===== src/rtl/mmio_out_fifo.sv =====
// mmio_out_fifo: memory-mapped byte FIFO feeding a valid/ready stream.
// Micro writes DATA to push, reads STATUS, writes CTRL to flush.
//
// Ports:
//   _iClk            clock, all state on rising edge
//   _iReset          synchronous reset, active-low
//   _iDataMemAddr    micro data-memory address
//   _iDataMemWData   micro data-memory write data
//   _iDataMemWrite   micro data-memory write strobe
//   _oSel            address hits the 3-register window
//   _oRData          register read data (STATUS only, else 0)
//   _oOutValid       downstream valid (FIFO not empty)
//   _oOutData        downstream data (FIFO head, fall-through)
//   _iOutReady       downstream ready
module mmio_out_fifo #(
    parameter int          DEPTH     = 8,
    parameter logic [7:0]  BASE_ADDR = 8'hF0
) (
    input  logic       _iClk,
    input  logic       _iReset,
    input  logic [7:0] _iDataMemAddr,
    input  logic [7:0] _iDataMemWData,
    input  logic       _iDataMemWrite,
    output logic       _oSel,
    output logic [7:0] _oRData,
    output logic       _oOutValid,
    output logic [7:0] _oOutData,
    input  logic       _iOutReady
);

    localparam int AW = $clog2(DEPTH);
    localparam int CW = AW + 1;

    localparam logic [7:0] ADDR_DATA = BASE_ADDR;
    localparam logic [7:0] ADDR_STAT = BASE_ADDR + 8'd1;
    localparam logic [7:0] ADDR_CTRL = BASE_ADDR + 8'd2;

    logic [7:0]    mem_q [DEPTH];
    logic [AW-1:0] rd_ptr_q, rd_ptr_d;
    logic [AW-1:0] wr_ptr_q, wr_ptr_d;
    logic [CW-1:0] count_q, count_d;
    logic          ovf_q, ovf_d;

    logic       push_req;
    logic       flush_req;
    logic       empty;
    logic       full;
    logic       pop;
    logic       push;
    logic [4:0] count_5;

    always_comb begin
        push_req  = _iDataMemWrite && (_iDataMemAddr == ADDR_DATA);
        flush_req = _iDataMemWrite && (_iDataMemAddr == ADDR_CTRL);
        empty     = (count_q == '0);
        full      = (count_q == CW'(DEPTH));
        pop       = !empty && _iOutReady;
        // A pop on the same edge frees the slot, so a full FIFO
        // still accepts the push.
        push      = push_req && (!full || pop);
    end

    always_comb begin
        rd_ptr_d = rd_ptr_q;
        wr_ptr_d = wr_ptr_q;
        count_d  = count_q;
        ovf_d    = ovf_q;
        if (flush_req) begin
            rd_ptr_d = '0;
            wr_ptr_d = '0;
            count_d  = '0;
            ovf_d    = 1'b0;
        end else begin
            if (push) wr_ptr_d = wr_ptr_q + 1'b1;
            if (pop)  rd_ptr_d = rd_ptr_q + 1'b1;
            if (push && !pop)      count_d = count_q + 1'b1;
            else if (!push && pop) count_d = count_q - 1'b1;
            if (push_req && !push) ovf_d = 1'b1;
        end
    end

    always_comb begin
        count_5 = 5'(count_q);
        _oSel   = (_iDataMemAddr == ADDR_DATA) ||
                  (_iDataMemAddr == ADDR_STAT) ||
                  (_iDataMemAddr == ADDR_CTRL);
        if (_iDataMemAddr == ADDR_STAT)
            _oRData = {count_5, ovf_q, full, empty};
        else
            _oRData = 8'h00;
        _oOutValid = !empty;
        _oOutData  = mem_q[rd_ptr_q];
    end

    always_ff @(posedge _iClk) begin
        if (!_iReset) begin
            rd_ptr_q <= '0;
            wr_ptr_q <= '0;
            count_q  <= '0;
            ovf_q    <= 1'b0;
        end else begin
            rd_ptr_q <= rd_ptr_d;
            wr_ptr_q <= wr_ptr_d;
            count_q  <= count_d;
            ovf_q    <= ovf_d;
        end
    end

    // Storage is not reset; pointers and count define what is live.
    always_ff @(posedge _iClk) begin
        if (_iReset && push) mem_q[wr_ptr_q] <= _iDataMemWData;
    end

endmodule


===== config.mk =====
export PLATFORM = asap7
export DESIGN_NAME = mmio_out_fifo
export DESIGN_NICKNAME = d
export VERILOG_FILES = /design/src/rtl/mmio_out_fifo.sv
export SDC_FILE = /design/constraint.sdc
export NUM_CORES = 1
export LEC_CHECK = 0
export ABC_AREA = 1
export BUFFER_PORTS_ARGS = -buffer_cell BUFx2_ASAP7_75t_R
export CORE_UTILIZATION = 50
export CORNER = WC
export CTS_CLUSTER_SIZE = 24
export DETAILED_ROUTE_END_ITERATION = 12
export PLACE_DENSITY = 0.67
export SYNTH_ARGS = -nofsm -noshare
export SYNTH_HDL_FRONTEND = slang
export SYNTH_SLANG_ARGS = --single-unit

===== constraint.sdc =====
# times in ps, capacitances in fF
create_clock -name _iClk -period 540 [get_ports _iClk]
set_input_delay 54 -clock _iClk [delete_from_list [all_inputs] [get_ports _iClk]]
set_output_delay 54 -clock _iClk [all_outputs]
set_load 0.5 [all_outputs]

* Yosys cells after proc, flatten, opt, wreduce, memory -nomap -nowiden
Memory sizes are Yosys's and may differ from the RTL's. A register that Yosys moved wholly into a read port is not among the register bits. Cells that the tools add are included.
Word-level totals: flip-flop bits (word level) 11, bits in latches 0, bits in writable memories 64, ROM bits 0, bits of input ports 20, word-level logic and storage cells 39, memories 1
Operators by class: add/subtract/negate cells 4, multipliers 0, divide/modulo/power cells 0, $lt $le $gt $ge 0, eq/ne operators 4, shift operators 0, mux-type cells 7, bitwise gates (word level) 1, reduce and logical (&&, ||, !) cells 18
Memory list:
- mem_q | words 8, bits a word 8, rd ports 1, clocked after memory_dff 1, wr ports 1, line 38 | logic [7:0] mem_q [DEPTH];
Operator list (count):
- 8-bit == test (second input constant) | 3
- 1-bit logical AND | 8
- 4-bit two-way mux | 2
- 7-bit two-way mux | 1
- 3-bit by 1-bit adder with 3-bit output (second input constant) | 2
- 3-bit two-way mux | 2
- 4-bit by 1-bit adder with 4-bit output (second input constant) | 1
- 4-bit == test (second input constant) | 1
- 1-bit logical NOT | 4
- 4-bit logical NOT | 1
- 4-bit by 1-bit subtractor with 4-bit output (second input constant) | 1
- 1-bit logical OR | 3
- 1-bit two-way mux | 2
- 2-bit nonzero test | 1
- 2-bit OR reduction | 1
- 1-bit NOT | 1

* Longest topological paths before layout
Gate-level depths: netlist of the first run.
depth after elaboration 9, mapped depth 12, mapped depth without buffers 12

* Worst setup path before layout of the first run
Ideal clock, no wire load.
path type register to register, from register count_q[0], to register count_q[2], setup time 30.0 ps, arrival 411.4 ps, required time 510.0 ps, path slack 98.6 ps, stages on the path, launching flop included 11, path through DFFHQNx1 -> AND3x4 -> NAND2x1 -> NAND2x2 -> NAND2x1 -> FAx1 -> INVx1 -> NOR2x1 -> AOI21x1 -> OAI21x1 -> NOR2x1
Between the ends: word-level cells in the longest chain between the ends 8, elaborated cells on any way between the ends 16, those cells by class 2 x add/sub; 1 x eq/ne; 2 x mux; 11 x reduce/logical
Ends and longest elaborated chain:
- start, declared | line 41 | logic [CW-1:0] count_q, count_d;
- start signal, assigned | line 104 | count_q <= count_d;
- 4-bit logical NOT * | line 55 | empty = (count_q == '0);
- 1-bit logical NOT *
- via _oOutValid | line 26 | output logic _oOutValid,
- 1-bit logical AND * | line 57 | pop = !empty && _iOutReady;
- 1-bit logical OR | line 60 | push = push_req && (!full || pop);
- 1-bit logical AND | line 60
- 1-bit logical NOT | line 77 | else if (!push && pop) count_d = count_q - 1'b1;
- 1-bit logical AND | line 77
- 2-bit nonzero test (no line)
Mark *: on every way through the listed nets, which the timed path passes. The rest lies on a longest branch. The select of a mux whose other input is x is not followed. A chain may end at the register's enable or synchronous reset.

==> results of run 1 <==
## kinds of logic after synthesis
| group | after synthesis |
|---|---|
| compound gates | 147 |
| fa+ha+maj | 1 |
| buf+inv | 109 |
| flops | 78 |
| other cells | 1 |
| simple gates | 198 |
## sequential cells by signal (all words and copies together), names as in the netlist, named ones only
name      count
rd_ptr_q      3
wr_ptr_q      3
mem_q        64
ovf_q         1
count_q       4
## where the power goes
group | switching [mW] | internal (mW)
registers | 0.00502 | 0.144
logic | 0.0632 | 0.0558
clock network | 0.0456 | 0.0400
## worst max-delay path, delay by kind of cell, from the launching register on
family,cells,cell delay [ps]
simple gates,1,36
flops,1,84
buf+inv,2,128
compound gates,3,108
## metal layers
metal / track usage / wire length (microns)
M4: 0.0235 / 100
M2: 0.206 / 503
M5: 0.0253 / 27
M7: 0 / 0
M6: 0 / 0
M3: 0.178 / 621
## what timing repair did
action,CTS,global route
setup endpoints to repair,0,1
hold buffers,0,3
resized for setup,0,1
endpoints found under the hold margin,0,5
## area by class of cell
class / count / area, sq um
Fill cell: 707 / 55.3
Multi-Input combinational cell: 346 / 35.6
Inverter: 78 / 3.46
Sequential cell: 78 / 22.7
Clock buffer: 14 / 1.55
Clock inverter: 2 / 0.146
Timing Repair Buffer: 50 / 3.69
Tap cell: 82 / 2.39
Tie cell: 1 / 0.0437
## worst paths after layout
path / start / end / slack, ps / depth (start not counted)
worst max-delay path: register / _oOutData[7] / 37 / 6
worst min-delay path: _iDataMemWData[6] / mem_q[1][6]$_DFFE_PP_ / 5 / 3
worst max register to register: count_q[0]$_SDFFE_PP0P_ / count_q[2]$_SDFFE_PP0P_ / 68 / 10
worst min register to register: mem_q[7][5]$_DFFE_PP_ / mem_q[7][5]$_DFFE_PP_ / 90 / 3
## Yosys cell counts, types with 2 or more instances
cell type	number
BUFx3	2
INVx1	76
NAND2x1	75
OA21x2	43
AND4x1	8
OAI21x1	41
BUFx2	24
NAND3x1	16
AO21x1	57
BUFx6f	4
AND2x2	10
AO21x2	2
OR3x1	9
NOR3x2	2
NAND2x2	9
NOR2x2	2
AND3x1	11
AOI21x1	4
DFFHQNx1	78
OR4x1	22
NAND3x2	2
NOR2x1	30
## placed cells by master (no fill, tap or decap)
cell	n
INVx3	3
NAND3x2	2
OAI21x1	41
BUFx3	3
INVx1	76
AND3x4	1
BUFx4	9
AND3x1	11
DFFHQNx1	78
AND4x1	8
BUFx4f	3
BUFx2	48
NAND2x1	75
FAx1	1
BUFx10	1
OA21x2	43
AND2x4	1
NOR2x1	30
OR3x1	9
AOI21x1	4
NOR2x2	2
AO21x1	57
NAND2x2	9
AND2x2	10
OR4x1	22
NOR3x2	2
INVx2	1
AO21x2	2
NAND3x1	16
TIELOx1	1
## through the flow
stage                     power (mW)   util  cell area (sq um)  worst slack, ps
final                          0.355  0.557               69.6             36.9
after global routing           0.366  0.557               69.6             13.7
after CTS                      0.356  0.555               69.4             17.3
after detailed placement       0.274  0.542               67.7             66.8
after global placement         0.273  0.542               67.7             82.6
after floorplan                0.249      -               64.5             98.6
==> flow_summary.toml, run 1 <==
[status]
status = "complete, no violations"

[logic_synthesis]
synth-xor-area-share = 0
synthCells = 534
yosysSeqAreaShare = 0.353
synthAdderAreaFrac = 0.00317
synth_area_sq_um = 64.5
ys.flop_type = "DFFHQNx1"
yosysTopAreaCellShare = 0.353
yosys_warnings = 1
synth_async_sr_flop_share = 0
synthSimpleGateAreaFrac = 0.319
synth_seq_cells = 78
synth_compound_area_frac = 0.230
netlist.top_cell.by_area = "DFFHQNx1"
synth.top_cells.by_area = "DFFHQNx1 35%, NAND2x1 10%, AO21x1 7.7%, OAI21x1 7.4%, OA21x2 6.8%"
syn_nets = 555
synth.avg_cell_area_sq_um = 0.121
synth_comb_area_leader = "simple AND/OR/NAND/NOR gates"
synth_cell_types = 29

[power]
max-vdd-ir-drop_mv = 3.14
p_per_area_mw_per_mm2 = 5100
p_leak_nw = 846

[clocking]
clockRootBuffer = "BUFx4"
cts_buffer_depth = 2
cts_setup_buffers = 0
numClockSinks = 78
cts_made_buffers = 9
insertion_delay_ps = 92
path_clk_slew_ps = 37
htree_levels = 3
cts_tree = "done"

[sta]
maxSlewViolCount = 0
rsz0062_at_grt = "no"
max_freq_mhz = 1990
hold_ws_ps = 5.06
finalHoldViolCount = 0
setup_tns_ps = 0
slew_headroom = 0.206
setup_viol = 0
skew_ps = 5.59
finalCritPeriodShare = 0.932
tightest_slew_ps = 254
period_needed_ps = 503

[global_routing]
grt_pass1_vias = 4060
track_usage = 0.0889
grt_max_degree = 33
grt_pass1_wl_microns = 2010
grt_overflow = 0

[placement]
place.gp.congestion = 0.557
dp_hpwl_microns = 903
portBuffers = 36
dp_cells = 632

[worst_setup_path]
path_max_fanout = 16
path_cells = "INVx1 > OA21x2 > OA21x2 > OAI21x1 > NAND2x1 > BUFx2"
critPathRequiredTime_ps = 486
crit_path_end_kind = "output port"
start_kind = "register"
crit_path_frequent_cell = "OA21x2"
path_class = "register to output port"
critPathArrivalTime_ps = 449
worst_path_max_delay_cell = "INVx1"
cpPeakStageDelay_ps = 94

[die]
num_rows = 41
pin_count = 38
die_area_sq_um = 178
die_h_microns = 13.4
die_w_microns = 13.4
initial_core_util = 0.516
core_area_sq_um = 125

[detailed_routing]
dr.pass1.iters = 4
drt-initial-drc-count = 72
viasPerCell = 6.77
ant_nets = 0
routed_wirelength_microns = 1250
vias = 4405
remaining_drc_errors = 0
post_drt_wl_per_cell_microns = 1.92

[cells_and_area]
num_antenna_cells = 0
instances_no_fill = 651
area_delta_synth_final_pct = 7.98
drive_above_1_share = 0.246
final_net_count = 585

[min_path]
holdCritPathClass = "input port to register"

[job]
maxCapViolations = 0
(Power assumes the default switching activity.)
==> inputs of run 2 (changes only) <==
Settings changed: CTS_BUF_LIST from default to BUFx2_ASAP7_75t_R.
==> run 2 against run 1 <==
Largest power group unchanged. Setup slack lost 2.8 ps. Maximum frequency shrank 0.56%. Clock power shrank 26%. Critical endpoint unchanged. Die area is the same. Flip-flop and latch count is the same.
==> flow_summary.toml, run 2 (same netlist as run 1, synthesis figures left out) <==
[worst_setup_path]
cpPeakStageDelay_ps = 91
worst_path_max_delay_cell = "DFFHQNx1"
critPathRequiredTime_ps = 486
critPathArrivalTime_ps = 452
path_class = "register to output port"
crit_path_frequent_cell = "OA21x2"
rr_startpoint = "count_q[0]$_SDFFE_PP0P_"
r2r_slack_ps = 62
start_kind = "register"
path_cells = "BUFx3 > OA21x2 > OA21x2 > OAI21x1 > NAND2x1 > BUFx2"
path_max_fanout = 32
crit_path_end_kind = "output port"
crit_end = "_oOutData[7]"
rr_worst_depth = 10
r2r-end = "count_q[2]$_SDFFE_PP0P_"

[global_routing]
grt_overflow = 0
grt_pass1_vias = 4110
track_usage = 0.0896
grt_pass1_wl_microns = 2030
grt_max_degree = 33

[sta]
tightest_slew_ps = 248
max_freq_mhz = 1980
finalCritPeriodShare = 0.937
skew_ps = 9.32
period_needed_ps = 506
setup_viol = 0
hold_ws_ps = 13.7
finalHoldViolCount = 0
setup_tns_ps = 0
maxSlewViolCount = 0
rsz0062_at_grt = "no"
slew_headroom = 0.225

[detailed_routing]
post_drt_wl_per_cell_microns = 1.92
drt-initial-drc-count = 88
wl_m4_microns = 103
wl_m2_microns = 504
remaining_drc_errors = 0
routed_wirelength_microns = 1260
vias = 4453
ant_nets = 0
viasPerCell = 6.79
dr.pass1.iters = 4
wl_m3_microns = 623

[cells_and_area]
num_antenna_cells = 0
drive_above_1_share = 0.254
area_delta_synth_final_pct = 7.67
multi_input_area_sq_um = 35.6
n_fill_cell = 705
utilization = 0.555
final_net_count = 590
reg_top3 = "mem_q (64), count_q (4)"
layout_common_cells = "78 x DFFHQNx1, 75 x INVx1, 75 x NAND2x1"
regMostFlops = "mem_q"
regArea_sq_um = 22.7
final_common_cell = "DFFHQNx1"
largest_reg_flops = 64

[status]
status = "complete, no violations"

[job]
maxCapViolations = 0

[die]
die_h_microns = 13.4
pin_count = 38
initial_core_util = 0.516
num_rows = 41
die_w_microns = 13.4
die_area_sq_um = 178
core_area_sq_um = 125

[power]
p_per_area_mw_per_mm2 = 4790
max-vdd-ir-drop_mv = 3.50
p_leak_nw = 838

[clocking]
htree_levels = 3
clockRootBuffer = "BUFx2"
cts_tree = "done"
cts_made_buffers = 9
cts_setup_buffers = 0
numClockSinks = 78
path_clk_slew_ps = 63
insertion_delay_ps = 100
cts_buffer_depth = 2

[placement]
portBuffers = 36
dp_hpwl_microns = 903
place.gp.congestion = 0.557

[min_path]
holdCritPathClass = "input port to register"
holdCritStartpoint = "_iDataMemWData[0]"
-- run 2: layout make-up --
cell class	instances	area share
inverters	78	0.0500
repair buffers	55	0.0584
flip-flops and latches	78	0.328
well taps	82	0.0345
multi-input cells	346	0.513
clock inverters	6	0.00546
clock buffers	10	0.0105
tie cells	1	0.000630
-- run 2: where the power goes --
| group | switching, mW | internal (mW) |
|---|---|---|
| sequential | 0.00507 | 0.144 |
| combinational | 0.0633 | 0.0559 |
| clock | 0.0461 | 0.0174 |
-- run 2: through the flow --
stage / power, mW / std cells / cell area (sq um) / setup WS, ps
after global routing: 0.344 / 656 / 69.4 / 10.5
after CTS: 0.334 / 656 / 69.4 / 1.53
after floorplan: 0.249 / 534 / 64.5 / 98.6
final: 0.333 / 656 / 69.4 / 34.1
after detailed placement: 0.274 / 632 / 67.7 / 66.8
after global placement: 0.273 / 632 / 67.7 / 82.6
-- run 2: repair_timing --
action / CTS / global route
hold buffers: 8 / 0
endpoints found under the hold margin: 16 / 0
endpoints found under the setup margin: 0 / 8
resized for setup: 0 / 2
-- run 2: how the worst min path moves through the flow --
stage / slack (ps) / endpoint / cells past startpoint
floorplan: 69 / mem_q[1][0]$_DFFE_PP_ / 2
global placement: 90 / mem_q[7][5]$_DFFE_PP_ / 3
detailed placement: 91 / mem_q[6][7]$_DFFE_PP_ / 3
CTS: 11 / mem_q[1][1]$_DFFE_PP_ / 4
global route: 6 / mem_q[1][1]$_DFFE_PP_ / 4
finish: 14 / mem_q[5][0]$_DFFE_PP_ / 4
-- run 2: routing by layer --
metal  part of all wire  track usage  vias to the layer above
M1                    -            -                     1806
M3                 0.49        0.178                      223
M4                0.082       0.0237                       30
M2                 0.40        0.208                     2394
M6                    0            0                        0
M5                0.023       0.0271                        0
M7                    0            0                        -
-- run 2: critical path, delay by kind of cell, from the launching register on --
| family | cells | cell delay (ps) |
|---|---|---|
| compound gates | 3 | 105 |
| simple gates | 1 | 36 |
| buf+inv | 2 | 108 |
| flops | 1 | 91 |
==> inputs of run 3 (changes only) <==
Settings changed: ABC_AREA 1 to default, PLACE_DENSITY 0.67 to 0.68.
==> run 3 against run 2 <==
Setup slack got worse by 6.0 ps. Hold slack got worse by 0.73 ps. Final area fell by 11%. Critical path type unchanged. Non-clock buffer count rose by 6. Cell count fell by 13%. Critical path depth did not move. Sequential share of layout area rose by 4.2 points.
==> flow_summary.toml, run 3 <==
[clocking]
path_clk_slew_ps = 57
numClockSinks = 78
cts_made_buffers = 9
cts_setup_buffers = 0
cts_tree = "done"
clockRootBuffer = "BUFx2"
cts_buffer_depth = 2
htree_levels = 3
insertion_delay_ps = 97

[die]
die_w_microns = 12.7
initial_core_util = 0.509
pin_count = 38
die_area_sq_um = 161
die_h_microns = 12.7
core_area_sq_um = 112
num_rows = 39

[cells_and_area]
n_fill_cell = 630
instances_no_fill = 569
drive_above_1_share = 0.401
regMostFlops = "mem_q"
final_net_count = 508
reg_top3 = "mem_q (64), count_q (4)"
largest_reg_flops = 64
area_delta_synth_final_pct = 8.00
layout_common_cells = "87 x NAND2x1, 77 x DFFHQNx1, 67 x BUFx2"
multi_input_area_sq_um = 29.0
regArea_sq_um = 22.8
num_antenna_cells = 0
final_common_cell = "NAND2x1"

[sta]
maxSlewViolCount = 0
rsz0062_at_grt = "no"
setup_viol = 0
tightest_slew_ps = 133
finalCritPeriodShare = 0.948
period_needed_ps = 512
setup_tns_ps = 0
skew_ps = 9.41
slew_headroom = 0.583
finalHoldViolCount = 0
max_freq_mhz = 1950

[worst_setup_path]
cpPeakStageDelay_ps = 94
worst_path_max_delay_cell = "DFFHQNx2"
critPathArrivalTime_ps = 458
path_class = "register to output port"
start_kind = "register"
path_cells = "BUFx5 > NAND2x1 > OA211x2 > OR3x1 > OA21x2 > BUFx2"
r2r_slack_ps = 38
path_max_fanout = 40
crit_path_end_kind = "output port"
critPathRequiredTime_ps = 486

[logic_synthesis]
netlist.top_cell.by_area = "DFFHQNx1"
yosysTopAreaCellShare = 0.399
ys.flop_type = "DFFHQNx1"
synth.top_cells.by_area = "DFFHQNx1 40%, NAND2x1 13%, OA21x2 12%, OA211x2 5.1%, INVx1 3.1%"
synth.avg_cell_area_sq_um = 0.128
yosys_warnings = 1
yosysSeqAreaShare = 0.399
synth_cell_types = 32
synth_commonest_cells = "87 x NAND2x1, 78 x DFFHQNx1, 66 x OA21x2"
synth_area_sq_um = 57.1
synth_seq_cells = 78
synthCells = 447
synth.most_common_cell = "NAND2x1"
synth_async_sr_flop_share = 0
syn_nets = 468

[power]
p_leak_nw = 825
max-vdd-ir-drop_mv = 2.48
p_per_area_mw_per_mm2 = 5250

[global_routing]
grt_pass1_wl_microns = 1650
grt.busiest_layer = "M2"
grt_max_degree = 41
track_usage = 0.0788
grtUsagem3 = 0.157
grt_util_m2 = 0.183
grt_pass1_vias = 3564
grt_overflow = 0
gr-usage-m4 = 0.0191

[min_path]
holdCritPathClass = "input port to register"

[detailed_routing]
vias = 3786
remaining_drc_errors = 0
ant_nets = 0
drt-initial-drc-count = 63
post_drt_wl_per_cell_microns = 1.77
viasPerCell = 6.65
dr.pass1.iters = 3
routed_wirelength_microns = 1010

[placement]
portBuffers = 36
dp_cells = 546
place.gp.congestion = 0.537
dp_hpwl_microns = 684

[status]
status = "complete, no violations"

[job]
maxCapViolations = 0
-- run 3: changes by cell type after synthesis, sizes merged, moves of 12 or more --
| cell | delta |
|---|---|
| AO21 | -39 |
| OA21 | +23 |
| INV | -37 |
| NOR2 | -12 |
| OAI21 | -31 |
| NAND3 | -17 |
| OR4 | -20 |
| OA211 | +25 |
| OR2 | +14 |
-- run 3: layer usage --
layer	wire, microns	part of all wire	up-vias
M5	24	0.024	0
M4	53	0.053	29
M6	0	0	0
M7	0	0	-
M1	-	-	1563
M3	488	0.48	153
M2	441	0.44	2041
-- run 3: per-stage QoR --
stage | total power, mW | area, sq um | setup slack [ps] | hold slack (ps) | utilization
after global placement | 0.265 | 59.9 | 61.7 | 82.5 | 0.534
final | 0.324 | 61.6 | 28.1 | 13.0 | 0.550
after detailed placement | 0.266 | 59.9 | 50.7 | 83.9 | 0.534
after global routing | 0.336 | 61.6 | 2.93 | 8.27 | 0.550
after CTS | 0.325 | 61.6 | 4.58 | 10.2 | 0.550
after floorplan | 0.248 | 57.1 | 38.0 | 66.7 | -
-- run 3: report_power, final --
part	switching (mW)	total, mW	internal (mW)
sequential	0.00470	0.150	0.145
clock	0.0442	0.0627	0.0185
combinational	0.0562	0.111	0.0544
-- run 3: kinds of logic (layout without fill, tap and decap cells) --
group | after synthesis | after routing | share of synthesized area
flip-flops | 78 | 78 | 0.399
XOR/XNOR | 4 | 4 | 0.0112
AND/OR/NAND/NOR | 165 | 165 | 0.265
adder cells (fa/ha/maj) | 1 | 1 | 0.00358
other | 1 | 1 | 0.000767
AO/OA/AOI/OAI | 125 | 125 | 0.230
buffers and inverters | 73 | 117 | 0.0915
-- run 3: final cells by class --
| type | instances | area share |
|---|---|---|
| clock buffers | 11 | 0.0130 |
| clock inverters | 4 | 0.00473 |
| inverters | 41 | 0.0296 |
| multi-input cells | 295 | 0.471 |
| flip-flops and latches | 78 | 0.369 |
| well taps | 78 | 0.0369 |
| tie cells | 1 | 0.000710 |
| repair buffers | 61 | 0.0743 |
-- run 3: critical path: cells and delay by family, from the launching register on --
family                 cells  cell delay [ps]
AO/OA/AOI/OAI              2               87
flip-flops                 1               94
buffers and inverters      2              103
AND/OR/NAND/NOR            2               68
-- run 3: repair_timing --
action	CTS	global route
hold endpoints to repair	59	0
resized for setup	3	4
hold buffers	8	0
endpoints found under the setup margin	8	8
-- run 3: worst paths after layout --
check,to,start,depth (start not counted)
worst max-delay path,_oOutData[4],register,6
worst max register to register,count_q[2]$_SDFFE_PP0P_,count_q[3]$_SDFFE_PP0P_,9
worst min-delay path,count_q[2]$_SDFFE_PP0P_,_iReset,4
worst min register to register,ovf_q$_SDFFE_PP0P_,ovf_q$_SDFFE_PP0P_,1
